This design was run with modified .lib files in place of the original ASAP7 PDK's. Gate delays, capacitances and power were changed (see the excerpt below), so these are not the results of the original ASAP7. The PDK's .lef, .gds and wire RC files are unchanged.

[config.mk]
export PLATFORM = asap7
export DESIGN_NAME = adder_sched
export DESIGN_NICKNAME = d
export VERILOG_FILES = /design/src/rtl/adder_sched.sv
export SDC_FILE = /design/constraint.sdc
export NUM_CORES = 1
export LEC_CHECK = 0
export ABC_AREA = 1
export BUFFER_PORTS_ARGS = -buffer_cell BUFx4_ASAP7_75t_R
export CORE_MARGIN = 1
export CORE_UTILIZATION = 55
export CORNER = WC
export DETAILED_ROUTE_END_ITERATION = 10
export GPL_ROUTABILITY_DRIVEN = 0
export HOLD_SLACK_MARGIN = 8.0
export PLACE_DENSITY = 0.92
export RECOVER_POWER = 50
export SLEW_MARGIN = 20
export SYNTH_ARGS = -nofsm -noshare
export SYNTH_HDL_FRONTEND = slang
export SYNTH_SLANG_ARGS = --single-unit
export WC_NLDM_LIB_FILES = /design/modified/asap7sc7p5t_AO_RVT_SS_nldm_211120.lib /design/modified/asap7sc7p5t_INVBUF_RVT_SS_nldm_220122.lib /design/modified/asap7sc7p5t_OA_RVT_SS_nldm_211120.lib /design/modified/asap7sc7p5t_SIMPLE_RVT_SS_nldm_211120.lib /design/modified/asap7sc7p5t_SEQ_RVT_SS_nldm_220123.lib
[constraint.sdc]
# times in ps, capacitances in fF
create_clock -name clk -period 1730 [get_ports clk]
set_input_delay 259.5 -clock clk [delete_from_list [all_inputs] [get_ports clk]]
set_output_delay 259.5 -clock clk [all_outputs]
set_load 1 [all_outputs]
[src/rtl/adder_sched.sv]
// adder_sched: round-robin scheduler sharing one 8-bit adder (a + b + carry) among N_REQ
// requesters, with carry chaining across multi-byte locked operations. Optional: ADDER_SCHED_TIMEOUT_EN.
module adder_sched #(
    parameter int unsigned N_REQ   = 2,
    parameter int unsigned ID_W    = 2,
    parameter int unsigned TIMEOUT = 15
) (
    input  logic                 clk,
    input  logic                 rst,
    input  logic [N_REQ-1:0]     req_valid,
    output logic [N_REQ-1:0]     req_ready,
    input  logic [8*N_REQ-1:0]   req_a,
    input  logic [8*N_REQ-1:0]   req_b,
    input  logic [N_REQ-1:0]     req_last,
    output logic [N_REQ-1:0]     rsp_valid,
    output logic [7:0]           rsp_sum,
    output logic                 rsp_cout,
    output logic [ID_W-1:0]      rsp_id,
    output logic                 busy,
    output logic                 timeout_err
);
    localparam int unsigned DATA_W = 8;
    localparam int unsigned SUM_W  = DATA_W + 1;

    // Elaboration-time sanity checks on the configuration.
    if (N_REQ < 2 || N_REQ > 4) begin : g_bad_n_req
        $error("adder_sched: N_REQ must be in 2..4");
    end
    if ((1 << ID_W) < N_REQ) begin : g_bad_id_w
        $error("adder_sched: ID_W too narrow for N_REQ");
    end
    if (TIMEOUT < 1) begin : g_bad_timeout
        $error("adder_sched: TIMEOUT must be at least 1");
    end

    typedef enum logic {
        IDLE   = 1'b0,
        LOCKED = 1'b1
    } state_t;

    state_t              state, state_nxt;
    logic [ID_W-1:0]     owner, owner_nxt;
    logic [ID_W-1:0]     rr_ptr, rr_ptr_nxt;
    logic                carry_reg, carry_nxt;

    logic                grant_found;
    logic [ID_W-1:0]     grant_idx;
    logic [N_REQ-1:0]    grant_mask;
    logic [N_REQ-1:0]    owner_mask;
    logic [ID_W-1:0]     sel_idx;
    logic                accept;
    logic [DATA_W-1:0]   a_sel, b_sel;
    logic                last_sel;
    logic [SUM_W-1:0]    sum;

    logic [N_REQ-1:0]    rsp_valid_nxt;
    logic [DATA_W-1:0]   rsp_sum_nxt;
    logic                rsp_cout_nxt;
    logic [ID_W-1:0]     rsp_id_nxt;
    logic                busy_nxt;

`ifdef ADDER_SCHED_TIMEOUT_EN
    localparam int unsigned CNT_W = $clog2(TIMEOUT + 1);
    logic [CNT_W-1:0]    stall_cnt, stall_cnt_nxt;
    logic                timeout_err_nxt;
`endif

    // Arbitration, operand select and the shared 9-bit adder.
    always_comb begin
        grant_found = 1'b0;
        grant_idx   = '0;
        grant_mask  = '0;
        owner_mask  = '0;
        req_ready   = '0;
        sel_idx     = '0;
        a_sel       = '0;
        b_sel       = '0;
        last_sel    = 1'b0;

        // Search rr_ptr+1, rr_ptr+2, ... modulo N_REQ for the first valid requester.
        for (int k = 1; k <= int'(N_REQ); k++) begin
            for (int i = 0; i < int'(N_REQ); i++) begin
                if (!grant_found && req_valid[i]
                    && (((int'(rr_ptr) + k) % int'(N_REQ)) == i)) begin
                    grant_found = 1'b1;
                    grant_idx   = ID_W'(i);
                end
            end
        end

        for (int i = 0; i < int'(N_REQ); i++) begin
            owner_mask[i] = (owner == ID_W'(i));
            grant_mask[i] = grant_found && (grant_idx == ID_W'(i));
        end

        if (state == LOCKED) begin
            sel_idx   = owner;
            req_ready = req_valid & owner_mask;
        end else begin
            sel_idx   = grant_idx;
            req_ready = grant_mask;
        end

        for (int i = 0; i < int'(N_REQ); i++) begin
            if (req_ready[i]) begin
                a_sel    = req_a[DATA_W*i +: DATA_W];
                b_sel    = req_b[DATA_W*i +: DATA_W];
                last_sel = req_last[i];
            end
        end

        accept = |(req_valid & req_ready);
        sum    = SUM_W'(a_sel) + SUM_W'(b_sel) + SUM_W'(carry_reg);
    end

    // Next-state and registered-output logic.
    always_comb begin
        state_nxt     = state;
        owner_nxt     = owner;
        rr_ptr_nxt    = rr_ptr;
        carry_nxt     = carry_reg;
        rsp_valid_nxt = '0;
        rsp_sum_nxt   = rsp_sum;
        rsp_cout_nxt  = rsp_cout;
        rsp_id_nxt    = rsp_id;
`ifdef ADDER_SCHED_TIMEOUT_EN
        stall_cnt_nxt   = stall_cnt;
        timeout_err_nxt = 1'b0;
`endif

        if (accept) begin
            rsp_valid_nxt = req_ready;
            rsp_sum_nxt   = sum[DATA_W-1:0];
            rsp_cout_nxt  = sum[DATA_W];
            rsp_id_nxt    = sel_idx;
`ifdef ADDER_SCHED_TIMEOUT_EN
            stall_cnt_nxt = '0;
`endif
            if (last_sel) begin
                carry_nxt  = 1'b0;
                state_nxt  = IDLE;
                rr_ptr_nxt = sel_idx;
            end else begin
                carry_nxt  = sum[DATA_W];
                state_nxt  = LOCKED;
                owner_nxt  = sel_idx;
            end
        end
`ifdef ADDER_SCHED_TIMEOUT_EN
        else if (state == LOCKED) begin
            // Owner stalled: abort the lock once the stall reaches TIMEOUT cycles.
            if (stall_cnt == CNT_W'(TIMEOUT - 1)) begin
                state_nxt       = IDLE;
                carry_nxt       = 1'b0;
                rr_ptr_nxt      = owner;
                stall_cnt_nxt   = '0;
                timeout_err_nxt = 1'b1;
            end else begin
                stall_cnt_nxt = stall_cnt + CNT_W'(1);
            end
        end
`endif

        busy_nxt = (state_nxt == LOCKED);
    end

    // State and output registers.
    always_ff @(posedge clk) begin
        if (rst) begin
            state     <= IDLE;
            owner     <= '0;
            rr_ptr    <= ID_W'(N_REQ - 1);
            carry_reg <= 1'b0;
            rsp_valid <= '0;
            rsp_sum   <= '0;
            rsp_cout  <= 1'b0;
            rsp_id    <= '0;
            busy      <= 1'b0;
        end else begin
            state     <= state_nxt;
            owner     <= owner_nxt;
            rr_ptr    <= rr_ptr_nxt;
            carry_reg <= carry_nxt;
            rsp_valid <= rsp_valid_nxt;
            rsp_sum   <= rsp_sum_nxt;
            rsp_cout  <= rsp_cout_nxt;
            rsp_id    <= rsp_id_nxt;
            busy      <= busy_nxt;
        end
    end

`ifdef ADDER_SCHED_TIMEOUT_EN
    // Lock-stall counter and abort strobe.
    always_ff @(posedge clk) begin
        if (rst) begin
            stall_cnt   <= '0;
            timeout_err <= 1'b0;
        end else begin
            stall_cnt   <= stall_cnt_nxt;
            timeout_err <= timeout_err_nxt;
        end
    end
`else
    assign timeout_err = 1'b0;
`endif

endmodule

[asap7_excerpts/config.mk]
# From asap7/config.mk (excerpt)
# A value set with ?= is a default, which the design's own settings replace.
export DONT_USE_CELLS          = *x1p*_ASAP7* *xp*_ASAP7*
export DONT_USE_CELLS          += SDF* ICG*
export IO_PLACER_H             ?= M4
export IO_PLACER_V             ?= M5
export MIN_ROUTING_LAYER       ?= M2
export MIN_CLK_ROUTING_LAYER   ?= M4
export MAX_ROUTING_LAYER       ?= M7
[asap7_excerpts/tech.lef]
# From asap7/lef/asap7_tech_1x_201209.lef (excerpt)
LAYER M1
  TYPE ROUTING ;
  DIRECTION VERTICAL ;
  PITCH 0.036 ;
  WIDTH 0.018 ;
END M1
LAYER M2
  TYPE ROUTING ;
  DIRECTION HORIZONTAL ;
  WIDTH 0.018 ;
  PITCH 0.045 0.036 ;
END M2
LAYER M3
  TYPE ROUTING ;
  DIRECTION VERTICAL ;
  PITCH 0.036 ;
  WIDTH 0.018 ;
END M3
LAYER M4
  TYPE ROUTING ;
  DIRECTION HORIZONTAL ;
  PITCH 0.048 ;
  WIDTH 0.024 ;
END M4
LAYER M5
  TYPE ROUTING ;
  DIRECTION VERTICAL ;
  PITCH 0.048 ;
  WIDTH 0.024 ;
END M5
LAYER M6
  TYPE ROUTING ;
  DIRECTION HORIZONTAL ;
  PITCH 0.064 ;
  WIDTH 0.032 ;
END M6
LAYER M7
  TYPE ROUTING ;
  DIRECTION VERTICAL ;
  PITCH 0.064 ;
  WIDTH 0.032 ;
  TYPE ROUTING ;
  DIRECTION VERTICAL ;
END M7
# From asap7/lef/asap7sc7p5t_28_R_1x_220121a.lef (excerpt)
SITE asap7sc7p5t
  CLASS CORE ;
  SIZE 0.054 BY 0.270 ;
END asap7sc7p5t
[asap7_excerpts/setRC.tcl]
# From asap7/setRC.tcl (excerpt)
# Resistance in kohm and capacitance in fF, per um of wire. Final timing uses extracted values instead.
set_layer_rc -layer M2 -resistance 4.62311E-02 -capacitance 1.84542E-01
set_layer_rc -layer M3 -resistance 3.63251E-02 -capacitance 1.53955E-01
set_layer_rc -layer M4 -resistance 2.03083E-02 -capacitance 1.89434E-01
set_layer_rc -layer M5 -resistance 1.93005E-02 -capacitance 1.71593E-01
set_layer_rc -layer M6 -resistance 1.18619E-02 -capacitance 1.76146E-01
set_layer_rc -layer M7 -resistance 1.25311E-02 -capacitance 1.47030E-01
set_wire_rc -signal -resistance 3.23151E-02 -capacitance 1.73323E-01
set_wire_rc -clock -resistance 5.13971E-02 -capacitance 1.44549E-01
[asap7_excerpts/modified/cells.lib]
/* modified .lib (not the original values) */
/* Excerpt of the modified library that the flow read. It holds, for a selection of cell families,
   the type with the most instances after synthesis of the first run. It also covers part of the
   worst setup path after synthesis of the first run. Delay tables are given for some arcs of that
   path, cut to the rows and columns near its slews and loads. Where several tables fit an arc's
   edges, the slowest sets its delay; tables that set no delay on this path are left out. The other
   tables are samples, cut to their first index points. All files have the units and conditions of
   the first. Other cells, attributes and tables are omitted. */
/* /design/modified/asap7sc7p5t_AO_RVT_SS_nldm_211120.lib (modified) */
library (asap7sc7p5t_AO_RVT_SS_nldm_211120) {
  delay_model : table_lookup;
  capacitive_load_unit (1,ff);
  leakage_power_unit : "1pW";
  time_unit : "1ps";
  voltage_unit : "1V";
  nom_voltage : 0.63;
  lu_table_template (delay_template_7x7_x1) {
    variable_1 : input_net_transition;
    variable_2 : total_output_net_capacitance;
  }
  cell (AOI21x1_ASAP7_75t_R) {
    area : 0.11664;
    leakage_power () {
      value : 2423.75;
    }
    pin (Y) {
      direction : output;
      function : "(!A1 * !B) + (!A2 * !B)";
      timing () {
        related_pin : "A2";
        timing_sense : negative_unate;
        timing_type : combinational;
        cell_rise (delay_template_7x7_x1) {
          index_1 ("10, 20, 40");
          index_2 ("0.72, 1.44, 2.88, 5.76");
          values ( \
            "17.2295, 22.1299, 31.8634, 51.2091", \
            "19.9514, 24.8505, 34.6421, 54.0081", \
            "24.2126, 29.889, 39.9817, 59.3565" \
          );
        }
      }
    }
    pin (A1) {
      direction : input;
      capacitance : 1.14269;
    }
    pin (A2) {
      direction : input;
      capacitance : 0.982741;
    }
    pin (B) {
      direction : input;
      capacitance : 1.18365;
    }
  }
}
/* /design/modified/asap7sc7p5t_INVBUF_RVT_SS_nldm_220122.lib (modified) */
library (asap7sc7p5t_INVBUF_RVT_SS_nldm_211120) {
  lu_table_template (delay_template_7x7_x1) {
    variable_1 : input_net_transition;
    variable_2 : total_output_net_capacitance;
  }
  power_lut_template (power_template_7x7_x1) {
    variable_1 : input_transition_time;
    variable_2 : total_output_net_capacitance;
  }
  cell (BUFx2_ASAP7_75t_R) {
    area : 0.0729;
    leakage_power () {
      value : 2074.49;
    }
    pin (Y) {
      direction : output;
      function : "A";
    }
    pin (A) {
      direction : input;
      capacitance : 0.47611;
    }
  }
  cell (BUFx4f_ASAP7_75t_R) {
    area : 0.11664;
    pin (Y) {
      direction : output;
      function : "A";
      timing () {
        related_pin : "A";
        timing_sense : positive_unate;
        timing_type : combinational;
        cell_fall (delay_template_7x7_x1) {
          index_1 ("20, 40, 80");
          index_2 ("2.88, 5.76, 11.52");
          values ( \
            "40.2707, 46.0937, 56.095", \
            "49.1501, 55.0337, 65.0277", \
            "62.5724, 68.8275, 79.1583" \
          );
        }
      }
    }
    pin (A) {
      direction : input;
      capacitance : 0.891695;
    }
  }
  cell (INVx1_ASAP7_75t_R) {
    area : 0.04374;
    leakage_power () {
      value : 1081.95;
    }
    pin (Y) {
      direction : output;
      function : "!A";
      timing () {
        related_pin : "A";
        timing_sense : negative_unate;
        timing_type : combinational;
        cell_rise (delay_template_7x7_x1) {
          index_1 ("20, 40, 80, 160");
          index_2 ("0.72, 1.44, 2.88");
          values ( \
            "22.3587, 29.4423, 43.0939", \
            "29.6465, 39.4345, 54.2515", \
            "39.293, 52.9222, 73.3883", \
            "51.465, 70.3557, 98.9525" \
          );
        }
      }
      internal_power () {
        related_pin : "A";
        rise_power (power_template_7x7_x1) {
          index_1 ("5, 10");
          index_2 ("0.72, 1.44");
          values ( \
            "0.104507, 0.106121", \
            "0.10152, 0.10382" \
          );
        }
      }
    }
    pin (A) {
      direction : input;
      capacitance : 0.613492;
    }
  }
}
/* /design/modified/asap7sc7p5t_OA_RVT_SS_nldm_211120.lib (modified) */
library (asap7sc7p5t_OA_RVT_SS_nldm_211120) {
  lu_table_template (delay_template_7x7_x1) {
    variable_1 : input_net_transition;
    variable_2 : total_output_net_capacitance;
  }
  cell (OA21x2_ASAP7_75t_R) {
    area : 0.10206;
    leakage_power () {
      value : 3843.35;
    }
    pin (Y) {
      direction : output;
      function : "(A1 * B) + (A2 * B)";
      timing () {
        related_pin : "A1";
        timing_sense : positive_unate;
        timing_type : combinational;
        cell_rise (delay_template_7x7_x1) {
          index_1 ("5, 10, 20");
          index_2 ("1.44, 2.88");
          values ( \
            "51.3354, 61.1991", \
            "53.9383, 63.8156", \
            "59.8072, 69.6374" \
          );
        }
      }
    }
    pin (A1) {
      direction : input;
      capacitance : 0.533525;
    }
    pin (A2) {
      direction : input;
      capacitance : 0.564641;
    }
    pin (B) {
      direction : input;
      capacitance : 0.552872;
    }
  }
}
/* /design/modified/asap7sc7p5t_SIMPLE_RVT_SS_nldm_211120.lib (modified) */
library (asap7sc7p5t_SIMPLE_RVT_SS_nldm_211120) {
  lu_table_template (delay_template_7x7_x1) {
    variable_1 : input_net_transition;
    variable_2 : total_output_net_capacitance;
  }
  power_lut_template (power_template_7x7_x1) {
    variable_1 : input_transition_time;
    variable_2 : total_output_net_capacitance;
  }
  cell (AND2x2_ASAP7_75t_R) {
    area : 0.08748;
    leakage_power () {
      value : 3184.43;
    }
    pin (Y) {
      direction : output;
      function : "(A * B)";
      timing () {
        related_pin : "A";
        timing_sense : positive_unate;
        timing_type : combinational;
        cell_rise (delay_template_7x7_x1) {
          index_1 ("5, 10");
          index_2 ("1.44, 2.88");
          values ( \
            "43.6307, 52.3791", \
            "45.8293, 54.5734" \
          );
        }
      }
    }
    pin (A) {
      direction : input;
      capacitance : 0.51462;
    }
    pin (B) {
      direction : input;
      capacitance : 0.563946;
    }
  }
  cell (FAx1_ASAP7_75t_R) {
    area : 0.20412;
    leakage_power () {
      value : 5748.14;
    }
    pin (CON) {
      direction : output;
      function : "(!A * !B) + (!A * !CI) + (!B * !CI)";
      timing () {
        related_pin : "CI";
        timing_sense : negative_unate;
        timing_type : combinational;
        when : "(!A * B)";
        cell_rise (delay_template_7x7_x1) {
          index_1 ("20, 40");
          index_2 ("0.72, 1.44, 2.88");
          values ( \
            "40.6564, 52.7515, 76.4449", \
            "48.4619, 60.3764, 84.3105" \
          );
        }
      }
    }
    pin (SN) {
      direction : output;
      function : "(A * B * !CI) + (A * !B * CI) + (!A * B * CI) + (!A * !B * !CI)";
    }
    pin (A) {
      direction : input;
      capacitance : 1.36195;
    }
    pin (B) {
      direction : input;
      capacitance : 1.49021;
    }
    pin (CI) {
      direction : input;
      capacitance : 1.13084;
    }
  }
  cell (NAND2x1_ASAP7_75t_R) {
    area : 0.08748;
    leakage_power () {
      value : 1376.87;
    }
    pin (Y) {
      direction : output;
      function : "(!A) + (!B)";
      timing () {
        related_pin : "A";
        timing_sense : negative_unate;
        timing_type : combinational;
        cell_rise (delay_template_7x7_x1) {
          index_1 ("5, 10");
          index_2 ("0.72, 1.44");
          values ( \
            "24.003, 31.614", \
            "26.6395, 34.3159" \
          );
        }
      }
    }
    pin (A) {
      direction : input;
      capacitance : 1.03589;
    }
    pin (B) {
      direction : input;
      capacitance : 1.03538;
    }
  }
  cell (NOR2x1_ASAP7_75t_R) {
    area : 0.08748;
    leakage_power () {
      value : 2096.42;
    }
    pin (Y) {
      direction : output;
      function : "(!A * !B)";
      timing () {
        related_pin : "B";
        timing_sense : negative_unate;
        timing_type : combinational;
        cell_rise (delay_template_7x7_x1) {
          index_1 ("40, 80");
          index_2 ("0.72, 1.44, 2.88");
          values ( \
            "20.0833, 26.3247, 36.2211", \
            "24.908, 33.1167, 46.5128" \
          );
        }
      }
      internal_power () {
        related_pin : "B";
        rise_power (power_template_7x7_x1) {
          index_1 ("5, 10, 20");
          index_2 ("0.72, 1.44, 2.88");
          values ( \
            "0.182644, 0.185302, 0.186762", \
            "0.177747, 0.180936, 0.183603", \
            "0.173797, 0.176391, 0.180373" \
          );
        }
      }
    }
    pin (A) {
      direction : input;
      capacitance : 0.949607;
    }
    pin (B) {
      direction : input;
      capacitance : 0.965211;
    }
  }
  cell (OR3x1_ASAP7_75t_R) {
    area : 0.08748;
    leakage_power () {
      value : 1970.85;
    }
    pin (Y) {
      direction : output;
      function : "(A) + (B) + (C)";
      timing () {
        related_pin : "A";
        timing_sense : positive_unate;
        timing_type : combinational;
        cell_rise (delay_template_7x7_x1) {
          index_1 ("5, 10");
          index_2 ("0.72, 1.44");
          values ( \
            "19.2508, 24.1277", \
            "20.996, 25.8969" \
          );
        }
      }
    }
    pin (A) {
      direction : input;
      capacitance : 0.433851;
    }
    pin (B) {
      direction : input;
      capacitance : 0.403613;
    }
    pin (C) {
      direction : input;
      capacitance : 0.404025;
    }
  }
  cell (TIELOx1_ASAP7_75t_R) {
    area : 0.04374;
    leakage_power () {
      value : 3.21763;
    }
    pin (L) {
      direction : output;
      function : "0";
    }
  }
  cell (XOR2x2_ASAP7_75t_R) {
    area : 0.16038;
    leakage_power () {
      value : 4937.3;
    }
    pin (Y) {
      direction : output;
      function : "(A * !B) + (!A * B)";
      timing () {
        related_pin : "A";
        timing_sense : positive_unate;
        timing_type : combinational;
        when : "!B";
        cell_rise (delay_template_7x7_x1) {
          index_1 ("10, 20, 40");
          index_2 ("1.44, 2.88");
          values ( \
            "35.5164, 41.7903", \
            "38.1002, 44.3739", \
            "43.1633, 49.3867" \
          );
        }
      }
    }
    pin (A) {
      direction : input;
      capacitance : 0.669331;
    }
    pin (B) {
      direction : input;
      capacitance : 0.711913;
    }
  }
}
/* /design/modified/asap7sc7p5t_SEQ_RVT_SS_nldm_220123.lib (modified) */
library (asap7sc7p5t_SEQ_RVT_SS_nldm_220123) {
  lu_table_template (delay_template_7x7) {
    variable_1 : input_net_transition;
    variable_2 : total_output_net_capacitance;
  }
  power_lut_template (passive_power_template_7x1) {
    variable_1 : input_transition_time;
  }
  cell (DFFHQNx1_ASAP7_75t_R) {
    area : 0.2916;
    leakage_power () {
      value : 7461.33;
    }
    pin (QN) {
      direction : output;
      function : "IQN";
      timing () {
        related_pin : "CLK";
        timing_sense : non_unate;
        timing_type : rising_edge;
        cell_rise (delay_template_7x7) {
          index_1 ("5, 10");
          index_2 ("0.72, 1.44, 2.88");
          values ( \
            "97.1398, 107.914, 125.556", \
            "99.6877, 110.454, 128.105" \
          );
        }
      }
    }
    pin (CLK) {
      direction : input;
      capacitance : 0.375176;
      internal_power () {
        when : "(!D * !QN)";
        fall_power (passive_power_template_7x1) {
          index_1 ("5, 10, 20");
          values ( \
            "0.577667, 0.574975, 0.569731" \
          );
        }
      }
    }
    pin (D) {
      direction : input;
      capacitance : 0.44077;
    }
    ff (IQN,IQNN) {
      clocked_on : "CLK";
      next_state : "!D";
    }
  }
}
# results with the modified .lib
# Cells and area after synthesis of the first run, for the excerpt's cell types

Instances and area:

| library cell                  | count | total area (um2) |
|---|---|---|
| INVx1                         | 33    | 1.443 |
| NOR2x1                        | 31    | 2.712 |
| DFFHQNx1                      | 18    | 5.249 |
| AOI21x1                       | 10    | 1.166 |
| OA21x2                        | 9     | 0.919 |
| XOR2x2                        | 6     | 0.962 |
| AND2x2                        | 5     | 0.437 |
| FAx1                          | 3     | 0.612 |
| NAND2x1                       | 3     | 0.262 |
| OR3x1                         | 2     | 0.175 |
| BUFx2                         | 2     | 0.146 |
| BUFx4f                        | 1     | 0.117 |
| TIELOx1                       | 1     | 0.044 |
| types not in the excerpt (20) | 47    | 6.022 |
| all cells                     | 171   | 20.266 |

# Worst setup path after synthesis of the first run, arc by arc

No wires, ideal clock.

Path kind: input to register
Input arrival: 259.5 ps

Arc by arc:

| library cell | timing arc | edges        | input transition (ps) | fanout | load (fF) | cell delay (ps) |
|---|---|---|---|---|---|---|
| INVx3        | A -> Y     | rise -> fall | 0.0                   | 6      | 7.63      | 22.0 |
| NOR2x1       | B -> Y     | fall -> rise | 40.0                  | 1      | 0.92      | 21.8 |
| NOR2x1       | A -> Y     | rise -> fall | 30.1                  | 1      | 1.83      | 26.2 |
| NOR2x2       | A -> Y     | fall -> rise | 35.5                  | 8      | 10.18     | 49.3 |
| INVx6        | A -> Y     | rise -> fall | 78.3                  | 8      | 7.89      | 43.3 |
| BUFx4f       | A -> Y     | fall -> fall | 46.5                  | 10     | 8.17      | 61.5 |
| AOI22x1      | A1 -> Y    | fall -> rise | 36.0                  | 1      | 1.49      | 33.8 |
| FAx1         | B -> CON   | rise -> fall | 43.7                  | 1      | 0.61      | 43.0 |
| INVx1        | A -> Y     | fall -> rise | 49.3                  | 3      | 2.64      | 56.0 |
| NOR2x1       | A -> Y     | rise -> fall | 71.5                  | 1      | 0.95      | 31.9 |
| NOR2x1       | A -> Y     | fall -> rise | 30.7                  | 1      | 1.13      | 23.0 |
| AOI21x1      | A1 -> Y    | rise -> fall | 27.1                  | 2      | 2.11      | 26.0 |
| FAx1         | CI -> CON  | fall -> rise | 32.0                  | 2      | 1.63      | 60.5 |
| NOR2x1       | A -> Y     | rise -> fall | 101.5                 | 1      | 0.98      | 37.7 |
| AOI21x1      | A2 -> Y    | fall -> rise | 36.9                  | 2      | 1.58      | 30.1 |
| XOR2x2       | A -> Y     | rise -> rise | 39.1                  | 1      | 0.53      | 39.0 |
| OA21x2       | A1 -> Y    | rise -> rise | 14.6                  | 1      | 0.44      | 49.8 |

Arrival: 914.5 ps
Data required time: 1687.8 ps
Slack: 773.3 ps

# results with the modified .lib
==> results.toml, run 1 <==
[floorplanning]
core_um2 = 35.6
fp.dieH_um = 8.07
boundaryPins = 55
die_w_um = 8.07
start_util_pct = 56.9
placementRows = 22
total_die_area_um2 = 65.1

[yosys]
netlist_area_um2 = 20.3
ys_dominant_reg_cell = "DFFHQNx1"
yosysWarnings = 1
yosys.cell_count.top_type = "INVx1"
synth_cells = 171
yosysTopAreaCell = "DFFHQNx1"
synthArstFlopShare_pct = 0
synth_seq_area_share_pct = 25.9
synth_area_leaders = "DFFHQNx1 26%, NOR2x1 13%, INVx1 7.1%, AOI22x1 6.5%, AOI21x1 5.8%"
yosys.area.top_type_share_pct = 25.9
syn_nets = 212
synth_seq_cells = 18
synth.distinct_cells = 33
synth_area_per_cell_um2 = 0.119
synth_top_cells_by_count = "33 x INVx1, 31 x NOR2x1, 18 x DFFHQNx1"

[grt]
maximum_number_of_pins_on_one_net_before_global_route_repair = 20
gr-total-overflow = 0
vias_in_the_first_global_route = 1559
overall_track_demand_over_capacity_in_global_routing_pct = 7.53
grt_pass1_wl_um = 632

[drt]
detailedRoute.firstPassIterationCount = 3
drt-total-wl_um = 372
detailed_route_via_count = 1520
wl_per_cell_um = 1.39
drt-vias-per-instance = 5.67
final_antenna_net_count = 0
drc = 0
detail_route.iter0.violations = 14

[cts]
cts_hold_buf = 0
tritoncts.num_buffers = 3
clkSlewWorstSetupHoldPaths_ps = 59
cts-root-buf = "BUFx2"
cts_resized = 0
cts_num_sinks = 18
cts_setup_buffers = 0
h-tree-depth = 1
insertion_delay_ps = 85
tritoncts = "built"
clockBufferDepth = 2

[setup_path]
crit_path_frequent_cell = "NOR2x1"
critPathRequiredTime_ps = 1785
critical_path.cell_chain = "BUFx4 > INVx1 > NOR2x1 > NOR2x1 > NOR2x1 > INVx1 > AOI22x1 > FAx1 > INVx1 > NOR2x1 > NOR2x1 > AOI21x1 > FAx1 > NOR2x1 > AOI21x1 > XOR2x2 > OA21x2"
worst-endpoint-arrival_ps = 1218
worstPathBufferInverterCount = 4
top_cell_family_by_delay_on_the_critical_path = "buffers and inverters"
cp_slowest_stage_delay_ps = 211
cp_max_stage_cell = "INVx1"
critPathKind = "in2reg"
critical_path.endpoint_type = "register"
cp-start-kind = "primary input"
timing.critical_path.fanout_max = 17

[layout]
n_antenna_cell = 0
fraction_of_the_core_area_covered_by_cells_at_the_end_of_the_flow_pct = 75.1
finalNetCount = 266
max_reg_flops = 8
max_flop_register = "rsp_sum"
drive_gt1_share_pct = 40.2
fillcell_total = 192
finish.instance_area_um2 = 26.7
area_added_between_synthesis_and_finish_pct = 31.9

[status]
failed_checks = "max-slew violations"
outcome = "finished, violations left"

[timing]
setup_repair_after_global_routing_missed_its_margin = "false"
hold_viol = 0
final-max-slew-violation-count = 18
finalWorstSetupSlack_ps = 568
worst_clock_skew_ps = 7.42
worst_slew_margin_rel_pct = -18.5
setup_viol = 0
max_freq_mhz = 860
tns_ps = 0
tightestPinTransition_ps = 379
min_period_ps = 1162
post_route_fraction_of_the_period_consumed_by_the_critical_path_pct = 67.2

[power]
cellPowerDensity_nw_per_um2 = 1800
vdd.ir_drop.worst_v = 0.000563
power_mw = 0.0481
total_leakage_power_nw = 469

[placement]
port_buffers = 53
detailed_place_hpwl_um = 323
detailed_place.area_um2 = 26.6
post-place-ws_ps = 714

[min_path]
hold_path.class = "reg2reg"

[flow_run]
maxCapViolCount = 0
==> stage by stage <==
step / std cells / hold WS [ps]
after floorplan: 171 / 119
after global placement: 264 / 126
after detailed placement: 264 / 126
after CTS: 268 / 126
after global routing: 268 / 130
final: 268 / 127
==> final timing paths <==
path              cells after the start    endpoint    startpoint  slack, ps
setup reg to reg                     15  rsp_sum[6]         state        666
hold / removal                        1    owner[0]      owner[0]        127
hold reg to reg                       1    owner[0]      owner[0]        127
setup / recovery                     17  rsp_sum[6]  req_valid[0]        568
==> report_power, final <==
part / switching [mW] / internal, mW / leakage (nW)
logic: 0.0102 / 0.0153 / 343
registers: 0.000894 / 0.0157 / 120
clock network: 0.00272 / 0.00288 / 6.74
==> area by class of cell <==
class                      count  area (µm²)  share of cell area [%]
sequential                    18        5.25                    19.6
clock buffer                   4       0.394                    1.47
inverter                      38        1.75                    6.55
tap                           44        1.28                    4.80
multi-input combinational    110        12.6                    47.1
tie                            1      0.0437                   0.164
timing repair buffer          53        5.41                    20.2
==> kinds of logic (layout without fill, tap and decap cells) <==
family	after synthesis	after routing	share of synthesized area, %
AND/OR/NAND/NOR	55	55	27.3
AO/OA/AOI/OAI	42	42	24.7
buffers and inverters	42	95	11.2
flip-flops	18	18	25.9
XOR/XNOR	9	9	7.12
adder cells (fa/ha/maj)	4	4	3.67
other	1	1	0.216
==> layer usage <==
| layer | vias to the layer above | track usage (%) | wire [µm] |
|---|---|---|---|
| M2 | 747 | 13.5 | 119 |
| M4 | 31 | 3.52 | 40 |
| M6 | 0 | 0 | 0 |
| M7 | - | 0 | 0 |
| M5 | 0 | 3.50 | 24 |
| M3 | 105 | 16.2 | 187 |
| M1 | 637 | - | - |
==> cell usage in the layout (no fill, tap or decap), types with 2 or more instances in the layout <==
master     n
OA21x2     9
XNOR2x2    3
BUFx2      3
AND2x2     5
BUFx4     53
AO22x1     2
OR3x1      2
XOR2x2     6
FAx1       3
AO21x1     7
DFFHQNx1  18
NOR2x2     3
AND3x1     2
AOI22x1    9
INVx1     35
AOI21x1   10
NAND2x1    3
NOR3x1     5
NOR2x1    33
No activity file was read; power rests on OpenSTA's default activity.
==> run 2, diff against run 1 <==
- CORE_UTILIZATION: 55 -> 46
- PLACE_DENSITY: 0.92 -> 0.83
- clock period: 1730 -> 973 ps (I/O delays scaled with it)
# results with the modified .lib
==> run 2 against run 1 <==
Net effect:
- the flow now finishes without violations
- setup slack lost 480 ps
- global-route usage fell by 1.2 points
- utilization decreased by 12 points
- register-to-register slack lost 580 ps
- sequential power rose by 77%
- first-iteration DRC count is 120% higher
- sequential share of layout area shrank 0.25 points
- critical path type is now reg2reg
- critical endpoint unchanged
- highest routed layer unchanged
==> results.toml, run 2 (synthesis gave the netlist of run 1 again) <==
[status]
outcome = "finished clean"

[cts]
cts_setup_buffers = 0
tritoncts = "built"
clockBufferDepth = 2
cts_resized = 0
insertion_delay_ps = 83
cts_num_sinks = 18
clkSlewWorstSetupHoldPaths_ps = 55
cts_hold_buf = 0
cts-root-buf = "BUFx2"
tritoncts.num_buffers = 3
h-tree-depth = 1

[setup_path]
worstReg2RegEnd = "rsp_sum[6]"
worst_r2r_startpoint = "state"
critical_path.endpoint_type = "register"
critPathKind = "reg2reg"
worst-endpoint-arrival_ps = 938
critPathRequiredTime_ps = 1029
timing.critical_path.fanout_max = 17
reg2reg_depth = 15
worst-r2r-setup-slack_ps = 91
cp-start-kind = "register"

[power]
seq_power_share_pct = 34.9
clockPowerShare_pct = 11.4
internal_power_of_the_cells_mw = 0.0599
swShare_pct = 28.7
power.combinational.fraction_pct = 53.7
total_leakage_power_nw = 477
vdd.ir_drop.worst_v = 0.000745
switchingPower_mw = 0.0243
cellPowerDensity_nw_per_um2 = 3130

[timing]
post_route_fraction_of_the_period_consumed_by_the_critical_path_pct = 90.7
final-max-slew-violation-count = 0
hold_viol = 0
min_period_ps = 882
setup_repair_after_global_routing_missed_its_margin = "false"
tightestPinTransition_ps = 176
setup_viol = 0
tns_ps = 0
worst_slew_margin_rel_pct = 44.9
worst_clock_skew_ps = 6.40
max_freq_mhz = 1130

[floorplanning]
total_die_area_um2 = 74.6
boundaryPins = 55
start_util_pct = 47.5
placementRows = 24
fp.dieH_um = 8.64
die_w_um = 8.64
core_um2 = 42.7

[layout]
drive_gt1_share_pct = 41.8
instances_no_fill = 273
max_reg_flops = 8
mostFrequentLayoutCells = "53 x BUFx4, 33 x INVx1, 32 x NOR2x1, 18 x DFFHQNx1, 10 x AOI21x1"
finalNetCount = 267
n_antenna_cell = 0
max_flop_register = "rsp_sum"
area_added_between_synthesis_and_finish_pct = 33.6
layout.cells.most_common = "BUFx4"

[min_path]
whs_endpoint = "rsp_sum[7]"
min_from = "rst"
worst_hold_path.num_cells = 2
hold_path.class = "in2reg"

[drt]
drt-vias-per-instance = 5.55
final_antenna_net_count = 0
detailed_route_via_count = 1516
detailedRoute.firstPassIterationCount = 2
detail_route.iter0.violations = 31
wl_per_cell_um = 1.32
drt-total-wl_um = 359
drc = 0

[grt]
maximum_number_of_pins_on_one_net_before_global_route_repair = 18
overall_track_demand_over_capacity_in_global_routing_pct = 6.29
vias_in_the_first_global_route = 1530
gr-total-overflow = 0
grt_pass1_wl_um = 619

[flow_run]
maxCapViolCount = 0

[placement]
detailed_place_hpwl_um = 313
placed_cells_incl_taps = 269
port_buffers = 53
run 2: cell types whose count changed in the layout (fill, tap and decap cells not counted), sizes merged:
cell  previous run  this run
BUF             57        58
run 2: per-stage QoR:
| step | hold WS, ps | util (%) | instance area, µm² | total power, mW | worst slack (ps) |
|---|---|---|---|---|---|
| finish | 89.7 | 63.4 | 27.1 | 0.0847 | 90.7 |
| global route | 85.0 | 63.4 | 27.1 | 0.0874 | 51.5 |
| global placement | 126 | 62.7 | 26.8 | 0.0763 | 88.0 |
| CTS | 88.8 | 63.6 | 27.1 | 0.0854 | 89.6 |
| floorplan | 119 | - | 20.3 | 0.0667 | 106 |
| detailed placement | 128 | 62.7 | 26.8 | 0.0765 | 77.8 |
run 2: final cells by class:
| cell class | instances | area [µm²] |
|---|---|---|
| fill | 244 | 15.6 |
| tie | 1 | 0.0437 |
| tap | 48 | 1.40 |
| clock buffer | 4 | 0.394 |
| multi-input combinational | 110 | 12.7 |
| sequential | 18 | 5.25 |
| timing repair buffer | 54 | 5.48 |
| inverter | 38 | 1.85 |
run 2: how the worst max path moves through the flow:
stage,start,to,cells past startpoint
after floorplan,state,rsp_sum[6],16
after global placement,req_valid[0],rsp_sum[6],17
after detailed placement,req_valid[0],rsp_sum[6],17
after CTS,state,rsp_sum[6],15
after global routing,state,rsp_sum[6],15
final,state,rsp_sum[6],15
run 2: worst max-delay path: stages (launching register included):
cell and delay, ps:
DFFHQNx1 164, NAND2x1 70, NOR2x1 36, NOR2x2 52, INVx6 62, AOI22x1 46
FAx1 47, INVx1 58, NOR2x1 34, NOR2x1 24, AOI21x1 27, FAx1 63
NOR2x1 40, AOI21x1 32, XOR2x2 40, OA21x2 50
run 2: power groups by stage:
| stage | Sequential (mW) | Combinational, mW | Clock (mW) |
|---|---|---|---|
| 2_1_floorplan | 0.0304 | 0.0363 | 0 |
| 4_1_cts | 0.0296 | 0.0461 | 0.00971 |
| 3_5_place_dp | 0.0306 | 0.0460 | 0 |
| 6_report | 0.0296 | 0.0455 | 0.00967 |
| 3_3_place_gp | 0.0306 | 0.0457 | 0 |
| 5_1_grt | 0.0297 | 0.0474 | 0.0103 |
run 2: layer usage:
layer / vias up / wire [µm] / part of all wire, % / GRT usage, %
M7: - / 0 / 0 / 0
M6: 0 / 0 / 0 / 0
M5: 0 / 24 / 6.7 / 3.31
M4: 32 / 30 / 8.4 / 2.34
M3: 82 / 174 / 48 / 12.9
M2: 763 / 129 / 36 / 12.1
M1: 639 / - / - / -
